==> config.mk <==
export PLATFORM = asap7
export DESIGN_NAME = alu_seq_divider_flat
export DESIGN_NICKNAME = d
export VERILOG_FILES = /design/src/rtl/alu_seq_divider_pkg.sv /design/src/rtl/alu_seq_divider_if.sv /design/src/rtl/alu_seq_divider_step.sv /design/src/rtl/alu_seq_divider.sv /design/src/flat_wrapper.sv
export SDC_FILE = /design/constraint.sdc
export NUM_CORES = 1
export LEC_CHECK = 0
export ABC_AREA = 1
export BUFFER_PORTS_ARGS = -buffer_cell BUFx4_ASAP7_75t_R
export CAP_MARGIN = 10
export CELL_PAD_IN_SITES_DETAIL_PLACEMENT = 1
export CELL_PAD_IN_SITES_GLOBAL_PLACEMENT = 2
export CORE_MARGIN = 3
export CORE_UTILIZATION = 30
export CORNER = TC
export CTS_CLUSTER_DIAMETER = 25
export DETAILED_ROUTE_END_ITERATION = 16
export PLACE_DENSITY_LB_ADDON = 0.3
export SLEW_MARGIN = 5
export SYNTH_ARGS = -nofsm -noshare
export SYNTH_HDL_FRONTEND = slang
export SYNTH_SLANG_ARGS = --single-unit
==> constraint.sdc <==
# times in ps, capacitances in fF
create_clock -name clk -period 526 [get_ports clk]
set_clock_uncertainty 20 [all_clocks]
set_input_delay 52.6 -clock clk [delete_from_list [all_inputs] [get_ports clk]]
set_output_delay 52.6 -clock clk [all_outputs]
set_load 2 [all_outputs]
==> src/rtl/alu_seq_divider_pkg.sv <==
// Shared types and constants for the sequential divider.
// Contents:
//   div_state_t     - divider FSM state encoding (IDLE, BUSY, DONE)
//   DIV_WIDTH       - default operand/result width
//   DIV_BY_ZERO_QUO - quotient reported for a zero divisor (all ones)
package alu_div_pkg;

  typedef enum logic [1:0] {
    IDLE = 2'd0,
    BUSY = 2'd1,
    DONE = 2'd2
  } div_state_t;

  localparam int DIV_WIDTH = 32;

  localparam logic [DIV_WIDTH-1:0] DIV_BY_ZERO_QUO = '1;

endpackage

==> src/rtl/alu_seq_divider_if.sv <==
// Divide request/stall interface between the execute-stage ALU (master)
// and the sequential divider (slave).
// Signals:
//   is_div - divide/modulo request level, held while stall is high (master)
//   A, B   - unsigned dividend/divisor, stable while requesting (master)
//   stall  - pipeline freeze until the result is ready (slave)
//   quo    - registered quotient (slave)
//   rem    - registered remainder (slave)
interface alu_seq_divider_if
  import alu_div_pkg::*;
#(
  parameter int WIDTH = DIV_WIDTH
) ();

  logic             is_div;
  logic [WIDTH-1:0] A;
  logic [WIDTH-1:0] B;
  logic             stall;
  logic [WIDTH-1:0] quo;
  logic [WIDTH-1:0] rem;

  modport master (
    output is_div,
    output A,
    output B,
    input  stall,
    input  quo,
    input  rem
  );

  modport slave (
    input  is_div,
    input  A,
    input  B,
    output stall,
    output quo,
    output rem
  );

endinterface

==> src/rtl/alu_seq_divider_step.sv <==
// One restoring-division iteration, purely combinational.
// Ports:
//   i_rem_p        - current partial remainder (WIDTH+1 bits)
//   i_dividend_msb - dividend bit shifted into the partial remainder
//   i_divisor      - divisor
//   o_rem_next     - partial remainder after the trial subtraction/restore
//   o_q_bit        - quotient bit produced by this iteration
module alu_div_step
  import alu_div_pkg::*;
#(
  parameter int WIDTH = DIV_WIDTH
) (
  input  logic [WIDTH:0]   i_rem_p,
  input  logic             i_dividend_msb,
  input  logic [WIDTH-1:0] i_divisor,
  output logic [WIDTH:0]   o_rem_next,
  output logic             o_q_bit
);

  // One extra bit above the partial remainder gives the trial difference a
  // sign bit; the partial remainder is always below the divisor, so the
  // shifted value itself still fits in WIDTH+1 bits.
  logic [WIDTH+1:0] w_shifted;
  logic [WIDTH+1:0] w_diff;

  assign w_shifted = {i_rem_p, i_dividend_msb};
  assign w_diff    = w_shifted - {2'b00, i_divisor};

  // Keep the difference when it is non-negative, otherwise restore.
  always_comb begin
    o_rem_next = w_shifted[WIDTH:0];
    o_q_bit    = 1'b0;
    if (!w_diff[WIDTH+1]) begin
      o_rem_next = w_diff[WIDTH:0];
      o_q_bit    = 1'b1;
    end else begin
      o_rem_next = w_shifted[WIDTH:0];
      o_q_bit    = 1'b0;
    end
  end

endmodule

==> src/rtl/alu_seq_divider.sv <==
// Multi-cycle unsigned radix-2 restoring divider, responder side of the
// ALU divide request/stall interface.
// Ports:
//   clk   - system clock, rising edge
//   rst_n - asynchronous active-low reset
//   bus   - slave side of alu_seq_divider_if (is_div, A, B in;
//           stall, quo, rem out)
// A request with B != 0 holds stall for WIDTH+1 cycles (request cycle plus
// WIDTH iterations); B == 0 finishes after the request cycle alone.
module alu_seq_divider
  import alu_div_pkg::*;
#(
  parameter int WIDTH = DIV_WIDTH,
  parameter int CNT_W = $clog2(WIDTH) + 1
) (
  input logic               clk,
  input logic               rst_n,
  alu_seq_divider_if.slave  bus
);

  div_state_t       r_state;
  logic [CNT_W-1:0] r_cnt;
  logic [WIDTH-1:0] r_dividend;
  logic [WIDTH-1:0] r_divisor;
  logic [WIDTH:0]   r_rem_p;
  logic [WIDTH-1:0] r_quo;
  logic [WIDTH-1:0] r_rem;

  logic [WIDTH:0]   w_rem_next;
  logic             w_q_bit;

  alu_div_step #(
    .WIDTH (WIDTH)
  ) u_step (
    .i_rem_p        (r_rem_p),
    .i_dividend_msb (r_dividend[WIDTH-1]),
    .i_divisor      (r_divisor),
    .o_rem_next     (w_rem_next),
    .o_q_bit        (w_q_bit)
  );

  // Stall rises with the request itself (no bubble) and is forced low while
  // reset is held, since the state register alone would let is_div through.
  assign bus.stall = rst_n & bus.is_div & (r_state != DONE);
  assign bus.quo   = r_quo;
  assign bus.rem   = r_rem;

  // Divider FSM: operand latch, one iteration per BUSY cycle, result write.
  // The dividend register doubles as the quotient shift register.
  always_ff @(posedge clk or negedge rst_n) begin
    if (!rst_n) begin
      r_state    <= IDLE;
      r_cnt      <= {CNT_W{1'b0}};
      r_dividend <= {WIDTH{1'b0}};
      r_divisor  <= {WIDTH{1'b0}};
      r_rem_p    <= {(WIDTH+1){1'b0}};
      r_quo      <= {WIDTH{1'b0}};
      r_rem      <= {WIDTH{1'b0}};
    end else begin
      case (r_state)
        IDLE: begin
          if (bus.is_div) begin
            if (bus.B == {WIDTH{1'b0}}) begin
              r_quo   <= {WIDTH{DIV_BY_ZERO_QUO[0]}};
              r_rem   <= bus.A;
              r_state <= DONE;
            end else begin
              r_dividend <= bus.A;
              r_divisor  <= bus.B;
              r_rem_p    <= {(WIDTH+1){1'b0}};
              r_cnt      <= CNT_W'(WIDTH);
              r_state    <= BUSY;
            end
          end else begin
            r_state <= IDLE;
          end
        end
        BUSY: begin
          if (!bus.is_div) begin
            // Pipeline flush: abandon the operation, results untouched.
            r_state <= IDLE;
          end else begin
            r_rem_p    <= w_rem_next;
            r_dividend <= {r_dividend[WIDTH-2:0], w_q_bit};
            r_cnt      <= r_cnt - CNT_W'(1);
            if (r_cnt == CNT_W'(1)) begin
              r_quo   <= {r_dividend[WIDTH-2:0], w_q_bit};
              r_rem   <= w_rem_next[WIDTH-1:0];
              r_state <= DONE;
            end else begin
              r_state <= BUSY;
            end
          end
        end
        DONE: begin
          // Always leave DONE so a still-high is_div is not re-taken as the
          // same instruction; a new request is recognised from IDLE.
          r_state <= IDLE;
        end
        default: begin
          r_state <= IDLE;
        end
      endcase
    end
  end

endmodule
==> src/flat_wrapper.sv <==
// flat-port wrapper written by rule: the top's interface ports become plain ports
module alu_seq_divider_flat import alu_div_pkg::*;
#(
  parameter int WIDTH = DIV_WIDTH,
  parameter int CNT_W = $clog2(WIDTH) + 1
)
  (clk, rst_n, bus_is_div, bus_A, bus_B, bus_stall, bus_quo, bus_rem);
  alu_seq_divider_if #(.WIDTH(WIDTH)) bus_i ();
  input logic clk;
  input logic rst_n;
  input wire logic [$bits(bus_i.is_div)-1:0] bus_is_div;
  input wire logic [$bits(bus_i.A)-1:0] bus_A;
  input wire logic [$bits(bus_i.B)-1:0] bus_B;
  output wire logic [$bits(bus_i.stall)-1:0] bus_stall;
  output wire logic [$bits(bus_i.quo)-1:0] bus_quo;
  output wire logic [$bits(bus_i.rem)-1:0] bus_rem;
  assign bus_i.is_div = bus_is_div;
  assign bus_i.A = bus_A;
  assign bus_i.B = bus_B;
  assign bus_stall = bus_i.stall;
  assign bus_quo = bus_i.quo;
  assign bus_rem = bus_i.rem;
  alu_seq_divider #(.WIDTH(WIDTH), .CNT_W(CNT_W)) u_core (.clk(clk), .rst_n(rst_n), .bus(bus_i));
endmodule
# Yosys cells after proc, flatten, opt, wreduce, memory -nomap -nowiden
# Cells that the tools add are included.
[word_totals]
regBits = 169
in_bits = 67
out_inout_bits = 65
elab_cells = 55
[classes]
add_sub_neg = 2
n_eq_ne = 8
mux = 29
n_bitwise = 3
reduce_logical = 6
[op_table]
columns = ["cell", "count"]
rows = [
  ["$mux 32", 11],
  ["$pmux 32 s2", 3],
  ["$mux 33", 4],
  ["$pmux 33 s2", 1],
  ["$sub 34x32->34", 1],
  ["$logic_not 32->1", 1],
  ["$mux 6", 3],
  ["$pmux 6 s2", 1],
  ["$mux 2", 4],
  ["$ne 2x2->1 const B", 4],
  ["$eq 6x1->1 const B", 1],
  ["$sub 6x1->6 const B", 1],
  ["$reduce_and 5->1", 1],
  ["$ne 2x1->1 const B", 2],
  ["$pmux 2 s2", 1],
  ["$reduce_and 4->1", 1],
  ["$reduce_and 3->1", 1],
  ["$and 1x1->1", 2],
  ["$eq 2x1->1 const B", 1],
  ["$logic_not 2->1", 1],
  ["$reduce_bool 2->1", 1],
  ["$mux 1", 1],
  ["$not 1->1", 1],
]

# Logic depth before layout (Yosys ltp)
# Gate-level depths: netlist (run 1).
[depth]
word_depth = 5
mapped_depth = 15
mapped_depth_nobuf = 14

# By module
# From an unflattened synthesis (run 1), not the netlist that was laid out.
[hier_totals]
hier_cells = 1564
hier_area_um2 = 191.537
[by_module_without_submodules]
columns = ["mod", "instances", "cells_each", "area_each_um2", "seq_area_each_um2"]
rows = [
  ["alu_seq_divider", 1, 1022, 137.373, 64.065],
  ["alu_div_step", 1, 542, 54.165, 0.000],
]

# Least setup slack after synthesis (run 1)
# OpenSTA, ideal clock, no wires.
[synth_timing]
kind = "register to register"
from = "reg u_core.r_dividend[31]"
to = "reg u_core.r_rem_p[17]"
setup_time_ps = 8.7
arrival_ps = 414.3
t_required_ps = 497.3
path_slack_ps = 83.0
path_stages_with_launch = 16
n_path_buf = 1
period_less_slack_ps = 443.0
path_cell_list = "DFFASRHQNx1 INVx1 NOR2x1 FAx1 INVx1 NOR2x1 OAI21x1 OAI21x1 AOI21x1 OAI21x1 NOR3x1 OAI21x1 BUFx12f NOR2x2 NOR2x2 AOI21x1"
[synth_between]
elab_chain_len = 4
[synth_rtl]
columns = ["element", "line_no", "source"]
rows = [
  ["start, declared", "alu_seq_divider.sv:23", "logic [WIDTH-1:0] r_dividend;"],
  ["start signal, assigned", "alu_seq_divider.sv:54", "r_dividend <= {WIDTH{1'b0}};"],
  ["start signal, assigned", "alu_seq_divider.sv:68", "r_dividend <= bus.A;"],
  ["start signal, assigned", "alu_seq_divider.sv:84", "r_dividend <= {r_dividend[WIDTH-2:0], w_q_bit};"],
  ["$sub 34x32->34", "alu_seq_divider_step.sv:27", "assign w_diff = w_shifted - {2'b00, i_divisor};"],
  ["$mux 33", "alu_seq_divider_step.sv:33", "if (!w_diff[WIDTH+1]) begin"],
  ["$mux 33", "alu_seq_divider.sv:79", "if (!bus.is_div) begin"],
  ["$pmux 33 s2", "alu_seq_divider.sv:60", "case (r_state)"],
  ["end signal, assigned", "alu_seq_divider.sv:56", "r_rem_p <= {(WIDTH+1){1'b0}};"],
  ["end signal, assigned", "alu_seq_divider.sv:70", "r_rem_p <= {(WIDTH+1){1'b0}};"],
  ["end signal, assigned", "alu_seq_divider.sv:83", "r_rem_p <= w_rem_next;"],
  ["end, declared", "alu_seq_divider.sv:25", "logic [WIDTH:0] r_rem_p;"],
]
# Every way passes these cells. The select of a mux whose other input is x is not followed.
# A chain may end at the register's enable or synchronous reset.

# Final worst setup path (run 1)
[layout_timing]
from = "reg u_core.r_dividend[31]"
to = "reg u_core.r_rem_p[24]"
# The elaborated chain is that of the path after synthesis.

==> flow_metrics.env, run 1 <==
export IMPL_status="complete, no violations"
export IMPL_grt_pass1_wl_um=6860
export IMPL_htree_levels=4
export IMPL_clkLatencyLatePin_ps=85
export IMPL_rr_endpoint="u_core.r_rem_p[24]$_DFFE_PN0P_"
export IMPL_cts_made_buffers=17
export IMPL_cpLargestDelayFamily="compound AO/OA/AOI/OAI gates"
export IMPL_wirelength_um=4550
export IMPL_rows=90
export IMPL_cp_end_kind="register"
export IMPL_die_x_um=30.6
export IMPL_timing_fmax_ghz=2.03
export IMPL_portBuffers=131
export IMPL_crit_chain="INVx1 -> NOR2x1 -> FAx1 -> INVx1 -> NOR2x1 -> OAI21x1 -> OAI21x1 -> AOI21x1 -> OAI21x1 -> OAI21x1 -> NAND3x2 -> BUFx3 -> NOR2x1 -> NOR2x2 -> AOI21x1"
export IMPL_start_kind="register"
export IMPL_drc=0
export IMPL_yosysTopAreaCellShare_pct=35.3
export IMPL_mostFrequentLayoutCells="INVx1 (207), NOR2x1 (182), DFFASRHQNx1 (169), TIEHIx1 (169), NAND2x1 (132)"
export IMPL_crit_path_max_fanout=16
export IMPL_min_path_cells=4
export IMPL_power_leakage_nw=157
export IMPL_syn_inst=1410
export IMPL_grt_overflow=0
export IMPL_max_stage_delay_ps=70
export IMPL_syn2layout_area_growth_pct=19.9
export IMPL_max_clock_path_buffers=2
export IMPL_dr_wl_m4_um=313
export IMPL_post_cts_setup_buffers=0
export IMPL_initial_core_util_pct=30.4
export IMPL_seq_area_frac_synth_pct=35.3
export IMPL_cts_sinks=169
export IMPL_cp_depth=15
export IMPL_cp_slowest_cell="DFFASRHQNx1"
export IMPL_die_area_um2=935
export IMPL_drv_slew=0
export IMPL_drv_cap=0
export IMPL_synth_comb_area_leader="simple AND/OR/NAND/NOR gates"
export IMPL_synth_seq_cells=169
export IMPL_tightest_slew_ps=202
export IMPL_powerDensity_nw_per_um2=13200
export IMPL_cts_resized=0
export IMPL_relSlewSlack_pct=36.9
export IMPL_clk_pin_slew_worst_paths_ps=14
export IMPL_reg2reg_slack_ps=33
export IMPL_final_nets=1845
export IMPL_hold_start="bus_A[28]"
export IMPL_crit_type="reg2reg"
export IMPL_wl_m3_um=2020
export IMPL_grt_pass1_vias=11800
export IMPL_ir_drop_mv=4.13
export IMPL_drive_gt1_share_pct=31.6
export IMPL_ant_nets=0
export IMPL_critPathRequiredTime_ps=578
export IMPL_grt_max_degree=97
export IMPL_core_area_um2=596
export IMPL_yosys_area_share_adder_pct=0.113
export IMPL_ff2ff_path_depth=15
export IMPL_finalCriticalPeriod_ps=493
export IMPL_synth_simple_gate_area_share_pct=30.1
export IMPL_routabilityCongestion=0.555
export IMPL_yosys_area_share_xor_xnor_pct=5.85
export IMPL_io_pins=132
export IMPL_final_common_cell="INVx1"
export IMPL_setup_viol=0
export IMPL_cts_tree="built"
export IMPL_routedWlPerCell_um=2.31
export IMPL_synth_compound_area_share_pct=19.9
export IMPL_yosysWarningCount=1
export IMPL_synth_area_per_cell_um2=0.129
export IMPL_dr_pass1_iters=4
export IMPL_vias_per_cell=6.29
export IMPL_path_buf_inv=3
export IMPL_synthTopCellsByArea="DFFASRHQNx1 (35%), NOR2x1 (8.8%), AOI21x1 (8.2%)"
export IMPL_reg2reg_from="u_core.r_dividend[31]$_DFFE_PN0P_"
export IMPL_ctsRootBufferMaster="BUFx8"
export IMPL_utilization_pct=36.5
export IMPL_period_share_pct=93.8
export IMPL_fin_cells=1970
export IMPL_hold_end="u_core.bus.rem[28]$_DFFE_PN0P_"
export IMPL_rsz0062_at_grt="false"
export IMPL_drt_m2_wl_um=2040
export IMPL_critical_path_arrival_ps=545
export IMPL_num_antenna_cells=0
export IMPL_die_h_um=30.6
export IMPL_hold_viol_final=0
export IMPL_synth_distinct_cells=40
export IMPL_crit_top_cell="OAI21x1"
export IMPL_synthesis_area_um2=181
export IMPL_dp_hpwl_um=3630
export IMPL_cts_hold_buf=86
export IMPL_dr_first_iter_drc_count=193
export IMPL_synth_largest_area_cell="DFFASRHQNx1"
export IMPL_tns_ps=0
export IMPL_track_usage_pct=5.91
export IMPL_num_vias=12400
export IMPL_min_delay_path_class="in2reg"
export IMPL_placed_cells=1851
## power breakdown
group,total (mW),switching [mW],internal [mW]
clock,0.434,0.178,0.256
combinational,1.76,0.992,0.766
sequential,0.682,0.155,0.527
## tightest hold or removal path: stages
cell and delay, ps:
BUFx4 22, AND2x2 22, NOR2x1 14, AOI21x1 11
## sequential cells by signal (all words and copies together), names as in the netlist
name and cells:
u_core.r_state 2, u_core.r_dividend 32, u_core.r_rem_p 33, u_core.r_divisor 32, u_core.r_cnt 6, u_core.bus.quo 32
u_core.bus.rem 32
## cell usage after synthesis, drive strengths merged
| master | instances |
|---|---|
| INV | 219 |
| NAND3 | 5 |
| OA211 | 2 |
| AND4 | 1 |
| XOR2 | 42 |
| OR2 | 1 |
| FA | 1 |
| XNOR2 | 24 |
| NAND2 | 139 |
| AOI22 | 1 |
| OR3 | 5 |
| BUF | 56 |
| DFFASRHQN | 169 |
| NOR3 | 3 |
| AND3 | 39 |
| NOR2 | 259 |
| AO21 | 112 |
| AOI21 | 128 |
| OAI21 | 59 |
| OR5 | 1 |
| AO22 | 1 |
| OA21 | 39 |
| AND2 | 94 |
| OR4 | 8 |
| TIEHI | 1 |
| AND5 | 1 |
## through the flow
step | power (mW) | hold slack (ps) | cell area (um^2) | worst slack, ps
finish | 2.87 | 4.37 | 217 | 32.8
CTS | 2.91 | 0.683 | 217 | 36.6
detailed placement | 2.46 | 46.0 | 204 | 38.4
floorplan | 2.14 | 11.4 | 189 | 83.0
global route | 3.00 | 0.482 | 217 | 9.80
global placement | 2.45 | 46.3 | 204 | 48.7
## cell type report
cell class / count / area (um^2)
multi-input cells: 965 / 102
flip-flops and latches: 169 / 64.1
repair buffers: 236 / 21.9
clock inverters: 10 / 1.41
well taps: 180 / 5.25
clock buffers: 22 / 6.14
tie cells: 169 / 7.39
inverters: 219 / 9.80
fillers: 3580 / 378
## how the worst max path moves through the flow
| stage | end | from |
|---|---|---|
| after detailed placement | u_core.r_rem_p[24]$_DFFE_PN0P_ | u_core.r_dividend[31]$_DFFE_PN0P_ |
| after CTS | u_core.r_rem_p[22]$_DFFE_PN0P_ | u_core.r_dividend[31]$_DFFE_PN0P_ |
| final | u_core.r_rem_p[24]$_DFFE_PN0P_ | u_core.r_dividend[31]$_DFFE_PN0P_ |
| after global routing | u_core.r_rem_p[22]$_DFFE_PN0P_ | u_core.r_dividend[31]$_DFFE_PN0P_ |
| after floorplan | u_core.r_rem_p[17]$_DFFE_PN0P_ | u_core.r_dividend[31]$_DFFE_PN0P_ |
| after global placement | u_core.r_rem_p[26]$_DFFE_PN0P_ | u_core.r_dividend[31]$_DFFE_PN0P_ |
## cells by family (layout without fill, tap and decap cells)
family          Yosys count  after routing
compound gates          342            342
xor+xnor                 66             66
fa+ha+maj                 1              1
buf+inv                 275            487
flops                   169            169
other cells               1            169
simple gates            556            556
## layer usage
layer  vias up  GRT usage [%]  share of wire [%]
M1        4948              -                  -
M2        6944           14.2                 45
M3         387           10.8                 44
M4         104           2.26                6.9
M5           0           1.77                3.8
M6           0              0                  0
M7           -              0                  0
Note: power is estimated with default switching activity, not from simulation.
==> run 2, diff against run 1 <==
Settings changed: CORE_UTILIZATION 30 to 40, MAX_ROUTING_LAYER from default to M5.
==> flow_metrics.env, run 2 (same netlist as run 1, synthesis figures left out) <==
export IMPL_comb_power_share_pct=63.3
export IMPL_final_common_cell="INVx1"
export IMPL_portBuffers=131
export IMPL_start_kind="register"
export IMPL_power_leakage_nw=156
export IMPL_grt_overflow=0
export IMPL_whs_ps=7.76
export IMPL_wl_m3_um=2150
export IMPL_drt_m2_wl_um=1900
export IMPL_ctsRootBufferMaster="BUFx4"
export IMPL_dr_wl_m4_um=313
export IMPL_fin_cells=1981
export IMPL_rows=77
export IMPL_die_area_um2=745
export IMPL_relSlewSlack_pct=19.3
export IMPL_cts_sinks=169
export IMPL_setup_viol=0
export IMPL_grt_pass1_vias=12400
export IMPL_top_register="u_core.r_rem_p"
export IMPL_switching_share_pct=47.1
export IMPL_timing_fmax_ghz=2.03
export IMPL_ant_nets=0
export IMPL_cts_hold_buf=118
export IMPL_initial_core_util_pct=41.1
export IMPL_hold_viol_final=0
export IMPL_power_switching_mw=1.31
export IMPL_crit_path_max_fanout=26
export IMPL_wirelength_um=4510
export IMPL_utilization_pct=49.3
export IMPL_min_delay_path_class="in2reg"
export IMPL_post_cts_setup_buffers=0
export IMPL_intPower_mw=1.47
export IMPL_share_seq_of_total_power_pct=24.5
export IMPL_vias_per_cell=6.45
export IMPL_finalCriticalPeriod_ps=493
export IMPL_placed_cells=1822
export IMPL_rsz0062_at_grt="false"
export IMPL_fill_cells=3101
export IMPL_crit_path_start="u_core.r_dividend[31]$_DFFE_PN0P_"
export IMPL_track_usage_pct=9.57
export IMPL_routabilityCongestion=0.607
export IMPL_routedWlPerCell_um=2.28
export IMPL_powerDensity_nw_per_um2=12800
export IMPL_core_area_um2=441
export IMPL_cp_end_kind="register"
export IMPL_drive_gt1_share_pct=33.0
export IMPL_cts_tree="built"
export IMPL_num_antenna_cells=0
export IMPL_die_h_um=27.3
export IMPL_critical_path_arrival_ps=551
export IMPL_die_x_um=27.3
export IMPL_grt_max_degree=78
export IMPL_crit_type="reg2reg"
export IMPL_clk_pin_slew_worst_paths_ps=20
export IMPL_reg2reg_from="u_core.r_dividend[31]$_DFFE_PN0P_"
export IMPL_regArea_um2=64.1
export IMPL_critPathRequiredTime_ps=584
export IMPL_io_pins=132
export IMPL_cts_resized=0
export IMPL_tightest_slew_ps=258
export IMPL_period_share_pct=93.7
export IMPL_syn2layout_area_growth_pct=20.0
export IMPL_dr_pass1_iters=4
export IMPL_drv_slew=0
export IMPL_htree_levels=4
export IMPL_num_vias=12800
export IMPL_max_clock_path_buffers=2
export IMPL_drc=0
export IMPL_grt_pass1_wl_um=6930
export IMPL_mostFrequentLayoutCells="INVx1 (207), NOR2x1 (182), DFFASRHQNx1 (169), TIEHIx1 (169), NAND2x1 (132)"
export IMPL_largest_reg_flops=33
export IMPL_hold_start="bus_B[1]"
export IMPL_clkPwrFrac_pct=12.2
export IMPL_status="complete, no violations"
export IMPL_dr_first_iter_drc_count=184
export IMPL_tns_ps=0
export IMPL_cts_made_buffers=17
export IMPL_clkLatencyLatePin_ps=90
export IMPL_drv_cap=0
export IMPL_final_nets=1882
export IMPL_ir_drop_mv=3.10
export IMPL_multi_input_area_um2=102
export IMPL_dp_hpwl_um=3480
run 2: cell types whose count changed in the layout (fill, tap and decap cells not counted), sizes merged:
cell,previous run,this run
CKINVDC,2,4
BUF,258,293
run 2: power groups by stage:
stage	clock (mW)	combinational (mW)	sequential, mW
CTS	0.344	1.77	0.682
global placement	0	1.74	0.689
global route	0.356	1.85	0.693
floorplan	0	1.49	0.658
detailed placement	0	1.75	0.689
finish	0.339	1.76	0.682
run 2: path summary, 6_finish.rpt:
path	end	slack, ps	cells after the start
max	u_core.r_rem_p[24]$_DFFE_PN0P_	33	15
min	u_core.r_divisor[1]$_DFFE_PN0P_	8	4
max reg2reg	u_core.r_rem_p[24]$_DFFE_PN0P_	33	15
min reg2reg	u_core.r_dividend[0]$_DFFE_PN0P_	48	1
max in group asynchronous	u_core.r_dividend[1]$_DFFE_PN0P_	373	4
min in group asynchronous	u_core.r_divisor[17]$_DFFE_PN0P_	17	4
run 2: cell type report:
type / instances / area share [%]
multi-input cells: 965 / 46.6
clock inverters: 12 / 0.958
repair buffers: 273 / 11.2
well taps: 154 / 2.06
flip-flops and latches: 169 / 29.4
clock buffers: 20 / 1.83
inverters: 219 / 4.50
tie cells: 169 / 3.40
run 2: metrics by stage:
| step | cell area (um^2) | setup WS (ps) | power (mW) |
|---|---|---|---|
| after detailed placement | 202 | 38.9 | 2.44 |
| final | 218 | 33.2 | 2.78 |
| after floorplan | 189 | 83.0 | 2.14 |
| after CTS | 217 | 33.1 | 2.80 |
| after global routing | 218 | 12.3 | 2.90 |
| after global placement | 202 | 52.5 | 2.42 |
run 2: critical path: stages (launching register included):
cell and delay, ps:
DFFASRHQNx1 72, INVx1 22, NOR2x1 21, FAx1 44
INVx1 29, NOR2x1 17, OAI21x1 11, OAI21x1 22
AOI21x1 23, OAI21x1 33, NOR3x1 24, OAI21x1 22
BUFx6f 53, NOR2x2 25, NOR2x2 16, AOI21x1 11
run 2: metal layers:
layer / part of all wire, % / GRT usage, % / up-vias
M5: 3.4 / 1.95 / 0
M2: 42 / 17.2 / 7192
M4: 6.9 / 2.20 / 106
M1: - / - / 5021
M7: 0 / - / -
M3: 48 / 14.4 / 456
M6: 0 / - / 0
==> run 3, diff against run 2 <==
Settings changed: CORE_UTILIZATION 40 to 36.
Clock period 526 ps to 410 ps, I/O delays scaled along.
==> flow_metrics.env, run 3 (same netlist as run 1, synthesis figures left out) <==
export IMPL_final_nets=2042
export IMPL_setup_slack_ps=-5.04
export IMPL_grt_overflow=0
export IMPL_rsz0062_at_grt="true"
export IMPL_post_place_ws_ps=-10.2
export IMPL_crit_type="reg2reg"
export IMPL_htree_levels=4
export IMPL_num_antenna_cells=0
export IMPL_period_share_pct=101
export IMPL_max_clock_path_buffers=2
export IMPL_cts_tree="built"
export IMPL_cp_endpoint="u_core.r_rem_p[28]$_DFFE_PN0P_"
export IMPL_syn2layout_area_growth_pct=30.0
export IMPL_relSlewSlack_pct=31.3
export IMPL_drv_cap=0
export IMPL_critical_path_arrival_ps=455
export IMPL_status="finished with violations"
export IMPL_drv_slew=0
export IMPL_ir_drop_mv=5.60
export IMPL_portBuffers=131
export IMPL_rr_endpoint="u_core.r_rem_p[28]$_DFFE_PN0P_"
export IMPL_cp_end_kind="register"
export IMPL_initial_core_util_pct=36.5
export IMPL_dr_first_iter_drc_count=179
export IMPL_setup_viol=48
export IMPL_reg2reg_slack_ps=-5
export IMPL_ctsRootBufferMaster="BUFx8"
export IMPL_num_vias=13400
export IMPL_tightest_slew_ps=220
export IMPL_utilization_pct=47.5
export IMPL_timing_fmax_ghz=2.41
export IMPL_wirelength_um=4770
export IMPL_clkLatencyLatePin_ps=86
export IMPL_ff2ff_path_depth=16
export IMPL_grt_pass1_vias=12700
export IMPL_grt_max_degree=128
export IMPL_dp_hpwl_um=3830
export IMPL_ant_nets=0
export IMPL_routedWlPerCell_um=2.22
export IMPL_top_register="u_core.r_rem_p"
export IMPL_cts_made_buffers=17
export IMPL_core_area_um2=496
export IMPL_drive_gt1_share_pct=39.0
export IMPL_finalCriticalPeriod_ps=415
export IMPL_die_x_um=28.4
export IMPL_rows=82
export IMPL_min_delay_path_class="in2reg"
export IMPL_routabilityCongestion=0.620
export IMPL_start_kind="register"
export IMPL_die_h_um=28.4
export IMPL_violations="setup timing"
export IMPL_crit_path_start="u_core.r_dividend[31]$_DFFE_PN0P_"
export IMPL_io_pins=132
export IMPL_grt_pass1_wl_um=7250
export IMPL_vias_per_cell=6.23
export IMPL_track_usage_pct=9.39
export IMPL_tns_ps=-145
export IMPL_largest_reg_flops=33
export IMPL_crit_path_max_fanout=5
export IMPL_final_common_cell="INVx1"
export IMPL_dr_pass1_iters=4
export IMPL_cts_sinks=169
export IMPL_power_leakage_nw=182
export IMPL_hold_viol_final=0
export IMPL_clk_pin_slew_worst_paths_ps=14
export IMPL_drc=0
export IMPL_reg2reg_from="u_core.r_dividend[31]$_DFFE_PN0P_"
export IMPL_mostFrequentLayoutCells="INVx1 (205), NOR2x1 (172), DFFASRHQNx1 (169), TIEHIx1 (169), BUFx3 (152)"
export IMPL_critPathRequiredTime_ps=450
export IMPL_die_area_um2=809
export IMPL_powerDensity_nw_per_um2=17300
==> run 3: cell types whose count changed in the layout (fill, tap and decap cells not counted), moves of 9 or more <==
| cell | delta |
|---|---|
| BUFx10 | -16 |
| BUFx16f | +16 |
| BUFx3 | +143 |
| BUFx6f | +9 |
| NOR2x1 | -10 |
| NOR2x2 | +10 |
==> run 3: through the flow <==
| step | cell area [um^2] | hold WS [ps] | total power [mW] | cells |
|---|---|---|---|---|
| 6_report | 236 | 5.18 | 4.07 | 2151 |
| 5_1_grt | 236 | 1.34 | 4.24 | 2151 |
| 4_1_cts | 234 | 0.203 | 4.05 | 2137 |
| 3_5_place_dp | 216 | 50.8 | 3.43 | 1975 |
| 3_3_place_gp | 216 | 50.9 | 3.41 | 1975 |
| 2_1_floorplan | 189 | -0.163 | 2.75 | 1578 |
==> run 3: layout make-up <==
type / instances / area (um^2)
inverter: 219 / 9.83
tap: 164 / 4.78
fill: 3440 / 261
clock buffer: 22 / 6.11
tie: 169 / 7.39
sequential: 169 / 64.1
timing repair buffer: 433 / 40.1
multi-input combinational: 965 / 102
clock inverter: 10 / 1.22
==> run 3: where the power goes <==
part | internal (mW) | switching, mW
registers | 0.676 | 0.164
logic | 1.27 | 1.41
clock network | 0.327 | 0.229
==> run 3: worst min-delay path by stage <==
| stage | startpoint | endpoint | slack [ps] | cells after the start |
|---|---|---|---|---|
| 6_report | bus_A[13] | u_core.bus.rem[13]$_DFFE_PN0P_ | 5 | 4 |
| 3_3_place_gp | u_core.bus.quo[23]$_DFFE_PN0P_ | u_core.bus.quo[23]$_DFFE_PN0P_ | 51 | 2 |
| 2_1_floorplan | rst_n | u_core.bus.quo[0]$_DFFE_PN0P_ | -0.2 | 0 |
| 5_1_grt | bus_A[4] | u_core.bus.rem[4]$_DFFE_PN0P_ | 1 | 5 |
| 4_1_cts | bus_A[13] | u_core.bus.rem[13]$_DFFE_PN0P_ | 0.2 | 4 |
| 3_5_place_dp | u_core.bus.quo[5]$_DFFE_PN0P_ | u_core.bus.quo[5]$_DFFE_PN0P_ | 51 | 2 |
==> run 3: worst max-delay path, cell delays in order, from the launching register on <==
cell,delay [ps]
DFFASRHQNx1,60
INVx1,18
NOR2x1,19
FAx1,35
BUFx3,30
NAND2x1,10
AOI21x1,17
AOI21x1,15
OAI21x1,17
AOI21x1,17
AOI21x1,20
OAI21x1,20
BUFx6f,32
BUFx12f,23
NOR2x2,12
NOR2x2,13
AOI21x1,13
==> run 3: metal layers <==
layer / GRT usage (%) / share of wire [%] / wire length (um)
M7: - / 0 / 0
M6: - / 0 / 0
M5: 1.60 / 2.8 / 133
M4: 2.62 / 7.4 / 354
M3: 13.3 / 45 / 2140
M2: 17.8 / 45 / 2140
==> run 3: repair_timing <==
item,CTS,global route
gates resized for setup,9,13
pin swaps,6,5
endpoints found under the hold margin,233,0
setup buffers,3,14
endpoints found under the setup margin,58,63
hold buffers,127,0
